[src/rtl/uart_pkg.sv]
// uart_pkg: types and constants shared by the UART transmit sequencer, the
// receive side and the register block.
//   tx_state_e     : transmit sequencer states
//   WLS_*          : word length select encodings (5..8 data bits)
//   uart_lcr_t     : line control fields {bc, sp, eps, pen, stb, wls}
//   wls_data_mask  : mask that keeps only the data bits a word length sends
//   wls_last_bit   : bit counter value of the last data bit for a word length
package uart_pkg;

   typedef enum logic [2:0] {
      IDLE   = 3'd0,
      START  = 3'd1,
      DATA   = 3'd2,
      PARITY = 3'd3,
      STOP   = 3'd4
   } tx_state_e;

   localparam logic [1:0] WLS_5 = 2'b00;
   localparam logic [1:0] WLS_6 = 2'b01;
   localparam logic [1:0] WLS_7 = 2'b10;
   localparam logic [1:0] WLS_8 = 2'b11;

   typedef struct packed {
      logic       bc;
      logic       sp;
      logic       eps;
      logic       pen;
      logic       stb;
      logic [1:0] wls;
   } uart_lcr_t;

   function automatic logic [7:0] wls_data_mask(input logic [1:0] sel);
      logic [7:0] mask;
      case (sel)
         WLS_5:   mask = 8'h1F;
         WLS_6:   mask = 8'h3F;
         WLS_7:   mask = 8'h7F;
         WLS_8:   mask = 8'hFF;
         default: mask = 8'hFF;
      endcase
      return mask;
   endfunction

   // The bit counter starts at 0, so the last data bit sits at (wls + 4).
   function automatic logic [2:0] wls_last_bit(input logic [1:0] sel);
      return {1'b0, sel} + 3'd4;
   endfunction

endpackage

[src/rtl/uart_tx_ctrl_if.sv]
// uart_tx_ctrl_if: transmit-holding handshake between the register block
// (master) and the transmit sequencer (slave).
//   tx_data  : byte to transmit
//   tx_valid : tx_data is valid
//   tx_ready : holding register empty; a transfer happens on tx_valid & tx_ready
interface uart_tx_ctrl_if;
   logic [7:0] tx_data;
   logic       tx_valid;
   logic       tx_ready;

   modport master (output tx_data, output tx_valid, input  tx_ready);
   modport slave  (input  tx_data, input  tx_valid, output tx_ready);
endinterface

[src/rtl/uart_tx_ctrl.sv]
// uart_tx_ctrl: UART transmit sequencer. Frames bytes from the holding
// register into start/data/parity/stop bits, advancing one bit per
// transmit_edge pulse from the baud generator.
// Ports:
//   pclk, preset      : clock, synchronous active-high reset
//   tx_if (slave)     : tx_data / tx_valid / tx_ready holding-register handshake
//   wls, stb, pen,
//   eps, sp, bc       : line control (latched per frame, except bc which is live)
//   transmit_edge     : one-cycle pulse per bit period
//   transmit_clk_clr  : one-cycle pulse restarting the baud counter on idle->active
//   txd               : serial output, idle high (registered)
//   thre              : holding register empty
//   temt              : holding register empty and sequencer idle
module uart_tx_ctrl
   import uart_pkg::*;
(
   input  logic          pclk,
   input  logic          preset,
   uart_tx_ctrl_if.slave tx_if,
   input  logic [1:0]    wls,
   input  logic          stb,
   input  logic          pen,
   input  logic          eps,
   input  logic          sp,
   input  logic          bc,
   input  logic          transmit_edge,
   output logic          transmit_clk_clr,
   output logic          txd,
   output logic          thre,
   output logic          temt
);

   tx_state_e  state_q, state_d;
   logic [7:0] hold_q, hold_d;
   logic       hold_full_q, hold_full_d;
   logic [7:0] shift_q, shift_d;
   logic [2:0] bit_cnt_q, bit_cnt_d;
   logic       stop_cnt_q, stop_cnt_d;
   logic [1:0] frame_wls_q, frame_wls_d;
   logic       frame_stb_q, frame_stb_d;
   logic       frame_pen_q, frame_pen_d;
   logic       parity_q, parity_d;
   logic       start_pend_q, start_pend_d;
   logic       txd_q, txd_d;
   logic       clr_q, clr_d;

   uart_lcr_t  lcr;
   logic       bit_edge;
   logic       do_load;
   logic       data_xor;

   assign lcr = '{bc: bc, sp: sp, eps: eps, pen: pen, stb: stb, wls: wls};

   // A bit edge is ignored while the baud counter is being realigned:
   // both in the cycle that schedules the clear and in the clear cycle itself,
   // so START always spans a full bit period.
   assign bit_edge = transmit_edge & ~clr_q & ~start_pend_q;

   // Parity only covers the data bits that the latched word length sends.
   assign data_xor = ^(hold_q & wls_data_mask(lcr.wls));

   // Next-state logic: holding register, sequencer, shifter and the registered
   // txd / transmit_clk_clr values.
   always_comb begin
      state_d      = state_q;
      hold_d       = hold_q;
      hold_full_d  = hold_full_q;
      shift_d      = shift_q;
      bit_cnt_d    = bit_cnt_q;
      stop_cnt_d   = stop_cnt_q;
      frame_wls_d  = frame_wls_q;
      frame_stb_d  = frame_stb_q;
      frame_pen_d  = frame_pen_q;
      parity_d     = parity_q;
      start_pend_d = 1'b0;
      clr_d        = start_pend_q;
      do_load      = 1'b0;

      if (tx_if.tx_valid && !hold_full_q) begin
         hold_d      = tx_if.tx_data;
         hold_full_d = 1'b1;
      end

      unique case (state_q)
         IDLE: begin
            if (hold_full_q) begin
               do_load      = 1'b1;
               state_d      = START;
               start_pend_d = 1'b1;
            end
         end
         START: begin
            if (bit_edge) begin
               state_d   = DATA;
               bit_cnt_d = 3'd0;
            end
         end
         DATA: begin
            if (bit_edge) begin
               shift_d = {1'b0, shift_q[7:1]};
               if (bit_cnt_q == wls_last_bit(frame_wls_q)) begin
                  bit_cnt_d = 3'd0;
                  state_d   = frame_pen_q ? PARITY : STOP;
               end else begin
                  bit_cnt_d = bit_cnt_q + 3'd1;
               end
            end
         end
         PARITY: begin
            if (bit_edge) begin
               state_d = STOP;
            end
         end
         STOP: begin
            if (bit_edge) begin
               if (frame_stb_q && !stop_cnt_q) begin
                  stop_cnt_d = 1'b1;
               end else begin
                  stop_cnt_d = 1'b0;
                  // Chaining straight into START keeps the baud phase, so no clear.
                  if (hold_full_q) begin
                     do_load = 1'b1;
                     state_d = START;
                  end else begin
                     state_d = IDLE;
                  end
               end
            end
         end
         default: state_d = IDLE;
      endcase

      if (do_load) begin
         shift_d     = hold_q;
         hold_full_d = 1'b0;
         frame_wls_d = lcr.wls;
         frame_stb_d = lcr.stb;
         frame_pen_d = lcr.pen;
         if (lcr.sp) begin
            parity_d = ~lcr.eps;
         end else begin
            parity_d = lcr.eps ? data_xor : ~data_xor;
         end
      end

      if (lcr.bc) begin
         txd_d = 1'b0;
      end else begin
         unique case (state_q)
            IDLE:    txd_d = 1'b1;
            START:   txd_d = 1'b0;
            DATA:    txd_d = shift_q[0];
            PARITY:  txd_d = parity_q;
            STOP:    txd_d = 1'b1;
            default: txd_d = 1'b1;
         endcase
      end
   end

   // State register with synchronous reset.
   always_ff @(posedge pclk) begin
      if (preset) begin
         state_q      <= IDLE;
         hold_q       <= 8'h00;
         hold_full_q  <= 1'b0;
         shift_q      <= 8'h00;
         bit_cnt_q    <= 3'd0;
         stop_cnt_q   <= 1'b0;
         frame_wls_q  <= WLS_8;
         frame_stb_q  <= 1'b0;
         frame_pen_q  <= 1'b0;
         parity_q     <= 1'b0;
         start_pend_q <= 1'b0;
         txd_q        <= 1'b1;
         clr_q        <= 1'b0;
      end else begin
         state_q      <= state_d;
         hold_q       <= hold_d;
         hold_full_q  <= hold_full_d;
         shift_q      <= shift_d;
         bit_cnt_q    <= bit_cnt_d;
         stop_cnt_q   <= stop_cnt_d;
         frame_wls_q  <= frame_wls_d;
         frame_stb_q  <= frame_stb_d;
         frame_pen_q  <= frame_pen_d;
         parity_q     <= parity_d;
         start_pend_q <= start_pend_d;
         txd_q        <= txd_d;
         clr_q        <= clr_d;
      end
   end

   assign tx_if.tx_ready   = ~hold_full_q;
   assign thre             = ~hold_full_q;
   assign temt             = ~hold_full_q && (state_q == IDLE);
   assign txd              = txd_q;
   assign transmit_clk_clr = clr_q;

endmodule
[src/flat_wrapper.sv]
// flat-port wrapper written by rule: the top's interface ports become plain ports
module uart_tx_ctrl_flat import uart_pkg::*;
  (pclk, preset, wls, stb, pen, eps, sp, bc, transmit_edge, transmit_clk_clr, txd, thre, temt, tx_if_tx_data, tx_if_tx_valid, tx_if_tx_ready);
  uart_tx_ctrl_if tx_if_i ();
  input  logic pclk;
  input  logic preset;
  input  logic [1:0] wls;
  input  logic stb;
  input  logic pen;
  input  logic eps;
  input  logic sp;
  input  logic bc;
  input  logic transmit_edge;
  output logic transmit_clk_clr;
  output logic txd;
  output logic thre;
  output logic temt;
  input wire logic [$bits(tx_if_i.tx_data)-1:0] tx_if_tx_data;
  input wire logic [$bits(tx_if_i.tx_valid)-1:0] tx_if_tx_valid;
  output wire logic [$bits(tx_if_i.tx_ready)-1:0] tx_if_tx_ready;
  assign tx_if_i.tx_data = tx_if_tx_data;
  assign tx_if_i.tx_valid = tx_if_tx_valid;
  assign tx_if_tx_ready = tx_if_i.tx_ready;
  uart_tx_ctrl u_core (.pclk(pclk), .preset(preset), .tx_if(tx_if_i), .wls(wls), .stb(stb), .pen(pen), .eps(eps), .sp(sp), .bc(bc), .transmit_edge(transmit_edge), .transmit_clk_clr(transmit_clk_clr), .txd(txd), .thre(thre), .temt(temt));
endmodule
[config.mk]
export PLATFORM = ihp-sg13g2
export DESIGN_NAME = uart_tx_ctrl_flat
export DESIGN_NICKNAME = d
export VERILOG_FILES = /design/src/rtl/uart_pkg.sv /design/src/rtl/uart_tx_ctrl_if.sv /design/src/rtl/uart_tx_ctrl.sv /design/src/flat_wrapper.sv
export SDC_FILE = /design/constraint.sdc
export NUM_CORES = 1
export LEC_CHECK = 0
export BUFFER_PORTS_ARGS = -buffer_cell sg13g2_buf_2
export CAP_MARGIN = 20
export CORE_MARGIN = 20
export CORE_UTILIZATION = 50
export CTS_CLUSTER_DIAMETER = 200
export CTS_CLUSTER_SIZE = 6
export DETAILED_ROUTE_END_ITERATION = 8
export PLACE_DENSITY = 0.72
export SYNTH_ARGS = -nofsm -noshare
export SYNTH_HDL_FRONTEND = slang
export SYNTH_SLANG_ARGS = --single-unit
export TNS_END_PERCENT = 1
[constraint.sdc]
create_clock -name pclk -period 2.7 [get_ports pclk]
set_clock_uncertainty 0.05 [all_clocks]
set_input_delay 0.135 -clock pclk [delete_from_list [all_inputs] [get_ports pclk]]
set_output_delay 0.135 -clock pclk [all_outputs]
set_load 0.02 [all_outputs]
[ihp-sg13g2_excerpts/config.mk]
# From ihp-sg13g2/config.mk (excerpt)
# A value set with ?= is a default, which the design's own settings replace.
export DONT_USE_CELLS += \
sg13g2_lgcp_1 \
sg13g2_sighold \
sg13g2_slgcp_1 \
sg13g2_dfrbp_2
export IO_PLACER_V ?= Metal2
export IO_PLACER_H ?= Metal3
export CORE_MARGIN ?= 17.5
export PLACE_DENSITY ?= 0.65
export MIN_ROUTING_LAYER    ?= Metal2
export MAX_ROUTING_LAYER    ?= Metal5
[ihp-sg13g2_excerpts/tech.lef]
# From ihp-sg13g2/lef/sg13g2_tech.lef (excerpt)
LAYER Metal1
  TYPE ROUTING ;
  DIRECTION HORIZONTAL ;
  PITCH 0.42 ;
  WIDTH 0.16 ;
END Metal1
LAYER Metal2
  TYPE ROUTING ;
  DIRECTION VERTICAL ;
  PITCH 0.48 ;
  WIDTH 0.20 ;
END Metal2
LAYER Metal3
  TYPE ROUTING ;
  DIRECTION HORIZONTAL ;
  PITCH 0.42 ;
  WIDTH 0.20 ;
END Metal3
LAYER Metal4
  TYPE ROUTING ;
  DIRECTION VERTICAL ;
  PITCH 0.48 ;
  WIDTH 0.20 ;
END Metal4
LAYER Metal5
  TYPE ROUTING ;
  DIRECTION HORIZONTAL ;
  PITCH 0.42 ;
  WIDTH 0.20 ;
END Metal5
# From ihp-sg13g2/lef/sg13g2_stdcell.lef (excerpt)
SITE CoreSite
  CLASS CORE ;
  SIZE 0.48 BY 3.78 ;
END CoreSite
[ihp-sg13g2_excerpts/setRC.tcl]
# From ihp-sg13g2/setRC.tcl (excerpt)
# kohm/um and pF/um, for estimates until the routed wires are extracted.
set_layer_rc -layer Metal2 -resistance 2.53519E-03 -capacitance 1.69121E-04
set_layer_rc -layer Metal3 -resistance 1.54329E-03 -capacitance 1.82832E-04
set_layer_rc -layer Metal4 -resistance 6.31424E-04 -capacitance 1.66454E-04
set_layer_rc -layer Metal5 -resistance 6.84051E-04 -capacitance 8.57431E-05
set_wire_rc -signal -resistance 2.07259E-03 -capacitance 1.73072E-04
set_wire_rc -clock -resistance 2.48603E-03 -capacitance 1.44812E-04
[ihp-sg13g2_excerpts/cells.lib]
/* An excerpt, not the whole library; the values are those that the flow read. Cells: for some kinds
   of gate, the type with the most instances after synthesis of the first run. Some cells of the
   worst setup path after layout of the first run are included. Some of that path's arcs have their
   delay table, with only the index points near the path's slews and loads. Where several tables fit
   an arc's edges, the slowest sets its delay; tables that set no delay on this path are left out.
   The other tables are samples, cut to their first index points. Other cells, attributes and tables
   are omitted. */
/* ihp-sg13g2/lib/sg13g2_stdcell_typ_1p20V_25C.lib */
library (sg13g2_stdcell_typ_1p20V_25C) {
  delay_model : table_lookup;
  capacitive_load_unit (1,pf);
  leakage_power_unit : "1pW";
  time_unit : "1ns";
  voltage_unit : "1V";
  input_threshold_pct_fall : 50;
  input_threshold_pct_rise : 50;
  nom_temperature : 25;
  nom_voltage : 1.2;
  output_threshold_pct_fall : 50;
  output_threshold_pct_rise : 50;
  slew_lower_threshold_pct_fall : 20;
  slew_lower_threshold_pct_rise : 20;
  slew_upper_threshold_pct_fall : 80;
  slew_upper_threshold_pct_rise : 80;
  operating_conditions (sg13g2_stdcell_typ_1p20V_25C) {
    process : 1;
    temperature : 25;
    voltage : 1.2;
  }
  power_lut_template (POWER_7x7ds1) {
    variable_1 : input_transition_time;
    variable_2 : total_output_net_capacitance;
  }
  lu_table_template (TIMING_DELAY_7x7ds1) {
    variable_1 : input_net_transition;
    variable_2 : total_output_net_capacitance;
  }
  power_lut_template (passive_POWER_7x1ds1) {
    variable_1 : input_transition_time;
  }
  cell (sg13g2_a21oi_1) {
    area : 9.072;
    cell_leakage_power : 114.477;
    pin (Y) {
      direction : "output";
      function : "!((A1*A2)+B1)";
    }
    pin (A1) {
      direction : "input";
      capacitance : 0.00301392;
    }
    pin (A2) {
      direction : "input";
      capacitance : 0.00304949;
    }
    pin (B1) {
      direction : "input";
      capacitance : 0.00287829;
    }
  }
  cell (sg13g2_and3_1) {
    area : 12.7008;
    pin (X) {
      direction : "output";
      function : "(A*B*C)";
      timing () {
        related_pin : "C";
        timing_sense : positive_unate;
        timing_type : combinational;
        cell_rise (TIMING_DELAY_7x7ds1) {
          index_1 ("0.0186, 0.0966, 0.174");
          index_2 ("0.001, 0.0234");
          values ( \
            "0.102966, 0.178324", \
            "0.132, 0.208011", \
            "0.152779, 0.230248" \
          );
        }
      }
    }
    pin (A) {
      direction : "input";
      capacitance : 0.00253572;
    }
    pin (B) {
      direction : "input";
      capacitance : 0.00251441;
    }
    pin (C) {
      direction : "input";
      capacitance : 0.00252248;
    }
  }
  cell (sg13g2_buf_1) {
    area : 7.2576;
    pin (X) {
      direction : "output";
      function : "A";
      timing () {
        related_pin : "A";
        timing_sense : positive_unate;
        timing_type : combinational;
        cell_rise (TIMING_DELAY_7x7ds1) {
          index_1 ("0.0186, 0.0966");
          index_2 ("0.0234, 0.039");
          values ( \
            "0.115315, 0.158891", \
            "0.149228, 0.192875" \
          );
        }
      }
    }
    pin (A) {
      direction : "input";
      capacitance : 0.00226339;
    }
  }
  cell (sg13g2_dfrbpq_1) {
    area : 48.9888;
    cell_leakage_power : 510.516;
    pin (Q) {
      direction : "output";
      function : "IQ";
    }
    pin (CLK) {
      direction : "input";
      capacitance : 0.00276968;
      internal_power () {
        rise_power (passive_POWER_7x1ds1) {
          index_1 ("0.0186, 0.0966");
          values ( \
            "0.0110468, 0.0106605" \
          );
        }
      }
    }
    pin (D) {
      direction : "input";
      capacitance : 0.00141962;
    }
    pin (RESET_B) {
      direction : "input";
      capacitance : 0.00508666;
    }
    ff (IQ,IQN) {
      clear : "RESET_B'";
      clocked_on : "CLK";
      next_state : "D";
    }
  }
  cell (sg13g2_mux2_1) {
    area : 18.144;
    pin (X) {
      direction : "output";
      function : "(!S*A0)+(S*A1)";
      timing () {
        related_pin : "S";
        timing_sense : negative_unate;
        timing_type : combinational;
        when : "(A0 * !A1)";
        cell_fall (TIMING_DELAY_7x7ds1) {
          index_1 ("0.0966, 0.174");
          index_2 ("0.001, 0.0234, 0.039");
          values ( \
            "0.171992, 0.237997, 0.274246", \
            "0.193266, 0.259153, 0.295551" \
          );
        }
      }
    }
    pin (A0) {
      direction : "input";
      capacitance : 0.00278055;
    }
    pin (A1) {
      direction : "input";
      capacitance : 0.00288461;
    }
    pin (S) {
      direction : "input";
      capacitance : 0.00505031;
    }
  }
  cell (sg13g2_nand2_1) {
    area : 7.2576;
    cell_leakage_power : 81.2456;
    pin (Y) {
      direction : "output";
      function : "!(A*B)";
      internal_power () {
        related_pin : "B";
        rise_power (POWER_7x7ds1) {
          index_1 ("0.0186, 0.0966");
          index_2 ("0.001, 0.0234, 0.039");
          values ( \
            "0.00191815, 0.00206323, 0.00203896", \
            "0.00176814, 0.00192937, 0.00193448" \
          );
        }
      }
    }
    pin (A) {
      direction : "input";
      capacitance : 0.00288593;
    }
    pin (B) {
      direction : "input";
      capacitance : 0.00297812;
    }
  }
  cell (sg13g2_nor2_1) {
    area : 7.2576;
    cell_leakage_power : 82.9235;
    pin (Y) {
      direction : "output";
      function : "!(A+B)";
      timing () {
        related_pin : "B";
        timing_sense : negative_unate;
        timing_type : combinational;
        cell_fall (TIMING_DELAY_7x7ds1) {
          index_1 ("0.0186, 0.0966, 0.174");
          index_2 ("0.001, 0.0234, 0.039");
          values ( \
            "0.0219387, 0.0737406, 0.108211", \
            "0.0431965, 0.119781, 0.157191", \
            "0.0545436, 0.154157, 0.198188" \
          );
        }
      }
    }
    pin (A) {
      direction : "input";
      capacitance : 0.00304068;
    }
    pin (B) {
      direction : "input";
      capacitance : 0.00291906;
    }
  }
  cell (sg13g2_o21ai_1) {
    area : 9.072;
    pin (Y) {
      direction : "output";
      function : "!((A1+A2)*B1)";
      timing () {
        related_pin : "A2";
        timing_sense : negative_unate;
        timing_type : combinational;
        cell_rise (TIMING_DELAY_7x7ds1) {
          index_1 ("0.0186, 0.0966");
          index_2 ("0.001, 0.0234, 0.039");
          values ( \
            "0.0584838, 0.216364, 0.323736", \
            "0.0878974, 0.251992, 0.359716" \
          );
        }
      }
    }
    pin (A1) {
      direction : "input";
      capacitance : 0.00337155;
    }
    pin (A2) {
      direction : "input";
      capacitance : 0.0033406;
    }
    pin (B1) {
      direction : "input";
      capacitance : 0.00320963;
    }
  }
}
Use of the excerpt's cells after synthesis of the first run
Instances and area: dfrbpq_1 (number 32, area of all instances 1567.6 um2); nand2_1 (number 30, area of all instances 217.7 um2); a21oi_1 (number 19, area of all instances 172.4 um2); nor2_1 (number 9, area of all instances 65.3 um2); o21ai_1 (number 8, area of all instances 72.6 um2); mux2_1 (number 3, area of all instances 54.4 um2); buf_1 (number 3, area of all instances 21.8 um2); and3_1 (number 1, area of all instances 12.7 um2); types not in the excerpt (27) (number 78, area of all instances 903.4 um2); all cells (number 183, area of all instances 3087.9 um2).

Cell delays on the worst setup path of the routed design of the first run
Loads are pin plus wire capacitance. Wire resistance can move a delay away from a plain table lookup.

Kind: flip-flop to flip-flop. Clock arrival at the launching flip-flop: 0.2171 ns.

Arc by arc: dfrbpq_1 (timing arc CLK->Q, transitions rise->fall, input wire delay 0.0000 ns, input slew 0.0365 ns, load capacitance 0.0373 pF, arc delay 0.2483 ns, output arrival 0.4654 ns); nor4_2 (timing arc A->Y, transitions fall->rise, input wire delay 0.0000 ns, input slew 0.1193 ns, load capacitance 0.0138 pF, arc delay 0.2185 ns, output arrival 0.6839 ns); and3_1 (timing arc C->X, transitions rise->rise, input wire delay 0.0002 ns, input slew 0.1729 ns, load capacitance 0.0106 pF, arc delay 0.1857 ns, output arrival 0.8698 ns); buf_1 (timing arc A->X, transitions rise->rise, input wire delay 0.0001 ns, input slew 0.0614 ns, load capacitance 0.0374 pF, arc delay 0.1727 ns, output arrival 1.0426 ns); mux2_1 (timing arc S->X, transitions rise->fall, input wire delay 0.0004 ns, input slew 0.1579 ns, load capacitance 0.0036 pF, arc delay 0.1966 ns, output arrival 1.2396 ns); o21ai_1 (timing arc A2->Y, transitions fall->rise, input wire delay 0.0000 ns, input slew 0.0366 ns, load capacitance 0.0043 pF, arc delay 0.0885 ns, output arrival 1.3281 ns); nor2_1 (timing arc B->Y, transitions rise->fall, input wire delay 0.0000 ns, input slew 0.0817 ns, load capacitance 0.0020 pF, arc delay 0.0424 ns, output arrival 1.3705 ns).

Arrival time: 1.3705 ns. Data required time: 2.7484 ns. Slack: 1.3779 ns.

==> key figures, run 1 <==
Status
  • Status: finished, final reports clean

Synthesis
  • Post-synthesis instance total: 183
  • Synthesized cell area: 3088 um^2
  • Synthesized flop and latch total: 32
  • Share of the yosys chip area belonging to registers: between 50% and 60%
  • Commonest register cell after synthesis: sg13g2_dfrbpq_1
  • Post-Synthesis Mean Instance Area: 16.87 um^2
  • Top post-synthesis cells by area: sg13g2_dfrbpq_1 51%, sg13g2_nand2_1 7.1%, sg13g2_a21oi_1 5.6%, sg13g2_xnor2_1 3.8%, sg13g2_nand3_1 3.2%
  • Yosys top cell by area: sg13g2_dfrbpq_1
  • Fraction of post-synthesis cell area in the top cell type by area: 50.77%
  • Synth cell types: 35
  • Count of synthesis-stage warnings from yosys: 1

Final layout
  • Final Net Count: ~270
  • Ratio of cells with drive above 1 in the final layout: 16.26%
  • Final Util: 60.55%
  • Layout fillers: 331
  • Final non-filler cell area: between 3000 and 4000 um^2
  • Post-route non-filler standard cell count: 246
  • Final antenna diode count: 0
  • Footprint of the multi-input gates: approximately 1300 um^2
  • Most frequent cells in the layout: 32 x sg13g2_dfrbpq_1, 32 x sg13g2_tiehi, 30 x sg13g2_nand2_1
  • Area growth, synth to finish: 15.98%
  • Total area of sequential cells: 1568 um^2

Clock network
  • CTS max path bufs: 2
  • Gates resized, CTS repair: 0
  • Number of buffers created by CTS: 9
  • Clock net sink count: 32
  • Root cell of the clock tree: sg13g2_buf_4
  • Clock transition at path regs: 0.04 ns
  • Clock H-tree levels: 3
  • CTS tree: done
  • Number of buffers added to fix hold violations after cts: 0
  • # Post-CTS Setup Buffers: 0
  • Later-pin clock latency in the skew report: 0.22 ns

GRT
  • Overall track demand over capacity in global routing: 5.642%
  • First-pass GRT wire length: between 8000 and 9000 um
  • Via count of the first global-routing pass: 1419
  • Number of antenna violations at the first check in global routing: 0
  • Maximum number of pins on one net before global-route repair: 9
  • Residual overflow from global routing: 0

STA
  • Setup_tns: 0 ns
  • Maximum achievable frequency: 0.7564 GHz
  • Max Slew Vio Count: 0
  • Measured slew at the worst slew-check pin: 0.3103 ns
  • Post-Route Hold Slack: about 0.037 ns
  • Headroom to the max-slew limit: 87.62%
  • Setup repair after global routing missed its margin: false
  • Setup violations, final: 0
  • Final hold viol count: 0
  • Number of max-fanout violations in the final report: 0
  • Final critical-path required period: 1.322 ns
  • Final Worst Setup Slack: ~1.4 ns
  • Portion of the clock cycle consumed by the worst path in the final layout: between 40% and 50%

Hold path
  • Min-delay worst type: input pin to flip-flop

Critical path
  • Worst-path maximum fanout: 8
  • Category of the most critical setup path: flip-flop to flip-flop
  • Cell class contributing the biggest share of worst-path delay: simple AND/OR/NAND/NOR gates
  • Cell with the largest stage delay on the worst path: sg13g2_dfrbpq_1
  • Crit start category: flip-flop
  • Worst EP required: 2.75 ns
  • Slowest cell delay on critical path: approximately 0.25 ns
  • Kind of end point of the critical path: flip-flop
  • Worst path buffer plus inverter count: 1
  • Crit path arrival time: about 1.4 ns
  • Series of cell instances along the critical path: nor4_2 -> and3_1 -> buf_1 -> mux2_1 -> o21ai_1 -> nor2_1

Placed design
  • DP Cell Count: between 200 and 250
  • Cell area after placement: ~3400 um^2
  • Pre-CTS setup slack: 1.393 ns
  • Sum of net half-perimeters after detailed placement: 3979 um
  • Global placer's final weighted congestion: between 0.5 and 0.6
  • IO Port Bufs: 23

Drt
  • Average wire per cell in the routed design: 20.37 um
  • Detailed-route DRC error count: 0
  • DR pass1 iterations: 4
  • Metal3 wire len: around 2300 um
  • Wire length on Metal2: 2600 um
  • Routed wire length: 5012 um
  • Detailed-route via count: 1328
  • Length of routed Metal4 wiring: 70 um
  • Count of nets left with antenna violations after detail routing: 0
  • Via density per instance: 5.398
  • First DRT Iteration DRCs: 27

Die
  • Row count: 20
  • Core area: 5915 um^2
  • Ports placed on the boundary: 24
  • Die Area: approximately 14000 um^2
  • Number of tap cells inserted: 0
  • Initial core utilization: 52.21%
  • Die H: 118.6 um
  • Die Width: 118.6 um

Power
  • Worst IR Drop VDD: 6.478 mV
  • Tot Pwr: 1.087 mW
  • Leakage component of the power: 158.5 nW
  • Power per cell area: about 300 nW/um^2

Flow run
  • Maximum Capacitance Violations: 0
[synthesized netlist by cell type, types with 2 or more instances]
master,instances
sg13g2_dfrbpq_1,32
sg13g2_nand2_1,30
sg13g2_a21oi_1,19
sg13g2_nand3_1,11
sg13g2_nor2_1,9
sg13g2_o21ai_1,8
sg13g2_xnor2_1,8
sg13g2_inv_1,7
sg13g2_nand2b_1,7
sg13g2_a22oi_1,5
sg13g2_xor2_1,5
sg13g2_and2_1,4
sg13g2_buf_8,4
sg13g2_a21o_1,3
sg13g2_buf_1,3
sg13g2_mux2_1,3
sg13g2_nand4_1,3
sg13g2_nor3_1,3
sg13g2_buf_4,2
sg13g2_nor2b_1,2
[layout make-up]
type | count | share of cell area, %
clock buffers | 9 | 3.647
inverters | 9 | 1.570
tie cells | 32 | 6.484
repair buffers | 32 | 7.903
multi-input cells | 132 | 36.63
flip-flops and latches | 32 | 43.77
[final timing paths]
kind                          start                 to  slack (ns)  cells past startpoint
hold / removal               preset  u_core.state_q[0]        0.04                      2
hold reg to reg   u_core.shift_q[3]  u_core.shift_q[3]        0.25                      2
setup / recovery  u_core.state_q[2]  u_core.shift_q[5]        1.38                      6
setup reg to reg  u_core.state_q[2]  u_core.shift_q[5]        1.38                      6
[cells by family (layout without fill, tap and decap cells)]
logic type                count (synthesis)  in the layout  synth area share, %
and+or+nand+nor                          78             78                22.09
AOI/OAI and AO/OA                        37             37                11.86
DFF                                      32             32                50.77
buffers and inverters                    18             50                6.522
xor gates and xnor gates                 13             13                6.111
muxes                                     4              4                2.409
other                                     1             32               0.2350
[worst register-to-register path, stage delays in order (launching register included)]
cell             delay [ns]
sg13g2_dfrbpq_1        0.25
sg13g2_nor4_2          0.22
sg13g2_and3_1          0.19
sg13g2_buf_1           0.17
sg13g2_mux2_1          0.20
sg13g2_o21ai_1         0.09
sg13g2_nor2_1          0.04
[sequential cells by signal, indices dropped and copies added, names as in the netlist]
register and cells:
u_core.frame_pen_q 1, u_core.parity_q 1, u_core.frame_wls_q 2, u_core.state_q 3, u_core.stop_cnt_q 1, u_core.txd 1
u_core.hold_q 8, u_core.clr_d 1, u_core.hold_full_q 1, u_core.shift_q 8, u_core.frame_stb_q 1, u_core.transmit_clk_clr 1
u_core.bit_cnt_q 3
[metal layers]
layer   track usage, %  share of wire [%]  vias up
Metal2           13.94                 52      573
Metal5               0                  0        -
Metal1               -                  -      743
Metal4               0                1.4        0
Metal3           9.230                 47       12
[where the power goes]
| group | switching, mW | internal [mW] | total, mW |
|---|---|---|---|
| sequential | 0.0223 | 0.685 | 0.708 |
| clock | 0.108 | 0.122 | 0.230 |
| combinational | 0.0828 | 0.0669 | 0.150 |
| total | 0.213 | 0.874 | 1.09 |
(Power assumes the default switching activity.)
==> run 2, diff against run 1 <==
--- a/config.mk
+++ b/config.mk
@@ -12,7 +12,7 @@
 export CTS_CLUSTER_DIAMETER = 200
 export CTS_CLUSTER_SIZE = 6
 export DETAILED_ROUTE_END_ITERATION = 8
-export PLACE_DENSITY = 0.72
+export PLACE_DENSITY = 0.75
 export SYNTH_ARGS = -nofsm -noshare
 export SYNTH_HDL_FRONTEND = slang
 export SYNTH_SLANG_ARGS = --single-unit
==> constraint.sdc (replaced) <==
create_clock -name pclk -period 1.2 [get_ports pclk]
set_clock_uncertainty 0.05 [all_clocks]
set_input_delay 0.06 -clock pclk [delete_from_list [all_inputs] [get_ports pclk]]
set_output_delay 0.06 -clock pclk [all_outputs]
set_load 0.02 [all_outputs]
==> key figures, run 2 (synthesis results as in run 1) <==
Placed design
  • Pre-CTS setup slack: 0.07772 ns (was 1.393 ns)
  • DP Cell Count: 242 (was 236)
  • IO Port Bufs: 23 (unchanged)
  • Global placer's final weighted congestion: 0.4926 (was 0.5066)
  • Sum of net half-perimeters after detailed placement: 3860 um (was 3979 um)

STA
  • Final Worst Setup Slack: 0.05476 ns (was 1.378 ns)
  • Max Slew Vio Count: 0 (unchanged)
  • Portion of the clock cycle consumed by the worst path in the final layout: 95.44% (was 48.97%)
  • Number of max-fanout violations in the final report: 0 (unchanged)
  • Final critical-path required period: 1.145 ns (was 1.322 ns)
  • Post-Route Hold Slack: 0.04383 ns (was 0.03657 ns)
  • Final hold viol count: 0 (unchanged)
  • Measured slew at the worst slew-check pin: 0.3527 ns (was 0.3103 ns)
  • Maximum achievable frequency: 0.8732 GHz (was 0.7564 GHz)
  • Setup repair after global routing missed its margin: true (was false)
  • Headroom to the max-slew limit: 85.93% (was 87.62%)
  • Setup violations, final: 0 (unchanged)
  • Setup_tns: 0 ns (unchanged)

GRT
  • Via count of the first global-routing pass: 1467 (was 1419)
  • Number of antenna violations at the first check in global routing: 0 (unchanged)
  • Residual overflow from global routing: 0 (unchanged)
  • Overall track demand over capacity in global routing: 5.562% (was 5.642%)
  • Maximum number of pins on one net before global-route repair: 9 (unchanged)
  • First-pass GRT wire length: 8402 um (was 8460 um)

Drt
  • First DRT Iteration DRCs: 54 (was 27)
  • Routed wire length: 5147 um (was 5012 um)
  • Via density per instance: 5.380 (was 5.398)
  • Count of nets left with antenna violations after detail routing: 0 (unchanged)
  • DR pass1 iterations: 4 (unchanged)
  • Detailed-route DRC error count: 0 (unchanged)
  • Detailed-route via count: 1431 (was 1328)
  • Average wire per cell in the routed design: 19.35 um (was 20.37 um)

Clock network
  • CTS tree: done (unchanged)
  • Later-pin clock latency in the skew report: 0.23 ns (was 0.22 ns)
  • Clock transition at path regs: 0.04 ns (about the same)
  • Number of buffers created by CTS: 9 (unchanged)
  • # Post-CTS Setup Buffers: 0 (unchanged)
  • CTS max path bufs: 2 (unchanged)
  • Clock H-tree levels: 3 (unchanged)
  • Root cell of the clock tree: sg13g2_buf_4 (unchanged)
  • Clock net sink count: 32 (unchanged)

Final layout
  • Post-route non-filler standard cell count: 266 (was 246)
  • Most common cell after layout, fill and taps aside: sg13g2_tiehi
  • Area growth, synth to finish: 26.03% (was 15.98%)
  • Layout fillers: 297 (was 331)
  • Final antenna diode count: 0 (unchanged)
  • Ratio of cells with drive above 1 in the final layout: 16.92% (was 16.26%)
  • Largest registers ranked by flip-flop count: u_core.hold_q x8, u_core.shift_q x8 (unchanged)
  • Final Net Count: 287 (was 267)
  • Most frequent cells in the layout: 32 x sg13g2_tiehi, 31 x sg13g2_dfrbpq_1, 30 x sg13g2_nand2_1 (was 32 x sg13g2_dfrbpq_1, 32 x sg13g2_tiehi, 30 x sg13g2_nand2_1)

Die
  • Row count: 20 (unchanged)
  • Core area: 5915 um^2 (unchanged)
  • Ports placed on the boundary: 24 (unchanged)
  • Die Area: 14060 um^2 (unchanged)
  • Number of tap cells inserted: 0 (unchanged)
  • Die H: 118.6 um (unchanged)
  • Initial core utilization: 52.21% (unchanged)
  • Die Width: 118.6 um (unchanged)

Power
  • Power per cell area: 643.1 nW/um^2 (was 303.6 nW/um^2)
  • Leakage component of the power: 146.9 nW (was 158.5 nW)
  • Worst IR Drop VDD: 10.13 mV (was 6.478 mV)
  • Tot Pwr: 2.503 mW (was 1.087 mW)

Critical path
  • Worst EP required: 1.26 ns (was 2.75 ns)
  • Crit start category: flip-flop (unchanged)
  • Category of the most critical setup path: flip-flop to flip-flop (unchanged)
  • Kind of end point of the critical path: flip-flop (unchanged)
  • Reg-to-reg startpoint: u_core.transmit_clk_clr (was u_core.state_q[2])
  • Worst-path maximum fanout: 6 (was 8)
  • Crit path arrival time: 1.20 ns (was 1.37 ns)
  • Start point of the critical path: u_core.transmit_clk_clr (was u_core.state_q[2])

Hold path
  • Min-delay worst type: input pin to flip-flop (unchanged)
  • Hold Crit Start: sp (was preset)

Flow run
  • Maximum Capacitance Violations: 0 (unchanged)

Status
  • Status: finished, final reports clean (unchanged)
[run 2: power by group]
part / total, mW / internal [mW] / switching (mW)
sequential: 1.59 / 1.54 / 0.0507
combinational: 0.395 / 0.200 / 0.195
clock: 0.513 / 0.273 / 0.239
total: 2.50 / 2.02 / 0.485
[run 2: cell type report]
type	count	area (um^2)	area share (%)
timing repair buffer	52	587.9	15.10
clock buffer	9	130.6	3.357
multi-input combinational	132	1315	33.80
tie	32	232.2	5.967
inverter	9	56.25	1.445
sequential	32	1569	40.33
[run 2: critical path: stages, from the launching register on]
cell             delay (ns)
sg13g2_dfrbpq_1        0.21
sg13g2_nor4_2          0.19
sg13g2_and3_2          0.24
sg13g2_mux2_1          0.18
sg13g2_o21ai_1         0.10
sg13g2_nor2_1          0.05
[run 2: routing by layer]
metal	vias to the layer above	GRT usage (%)	wire, um	part of all wire [%]
Metal2	642	14.83	2928	57
Metal1	779	-	-	-
Metal4	0	0	25	0.49
Metal5	-	0	0	0
Metal3	10	8.287	2193	43
[run 2: worst paths after layout]
| path | to | slack (ns) | cells after the start |
|---|---|---|---|
| max | u_core.shift_q[0] | 0.05 | 5 |
| min | u_core.parity_q | 0.04 | 4 |
| max reg2reg | u_core.shift_q[0] | 0.05 | 5 |
| min reg2reg | u_core.shift_q[1] | 0.25 | 2 |
[run 2: stage by stage]
stage          area (um^2)  util [%]
5_1_grt               3892     65.80
2_1_floorplan         3313         -
6_report              3892     65.80
3_3_place_gp          3511     59.36
4_1_cts               3886     65.71
3_5_place_dp          3511     59.36
[run 2: what timing repair did]
item                                    4_1_cts  5_1_grt
resized for setup                             0        3
hold buffers                                 15        0
endpoints found under the setup margin        0        4
endpoints found under the hold margin        14        0
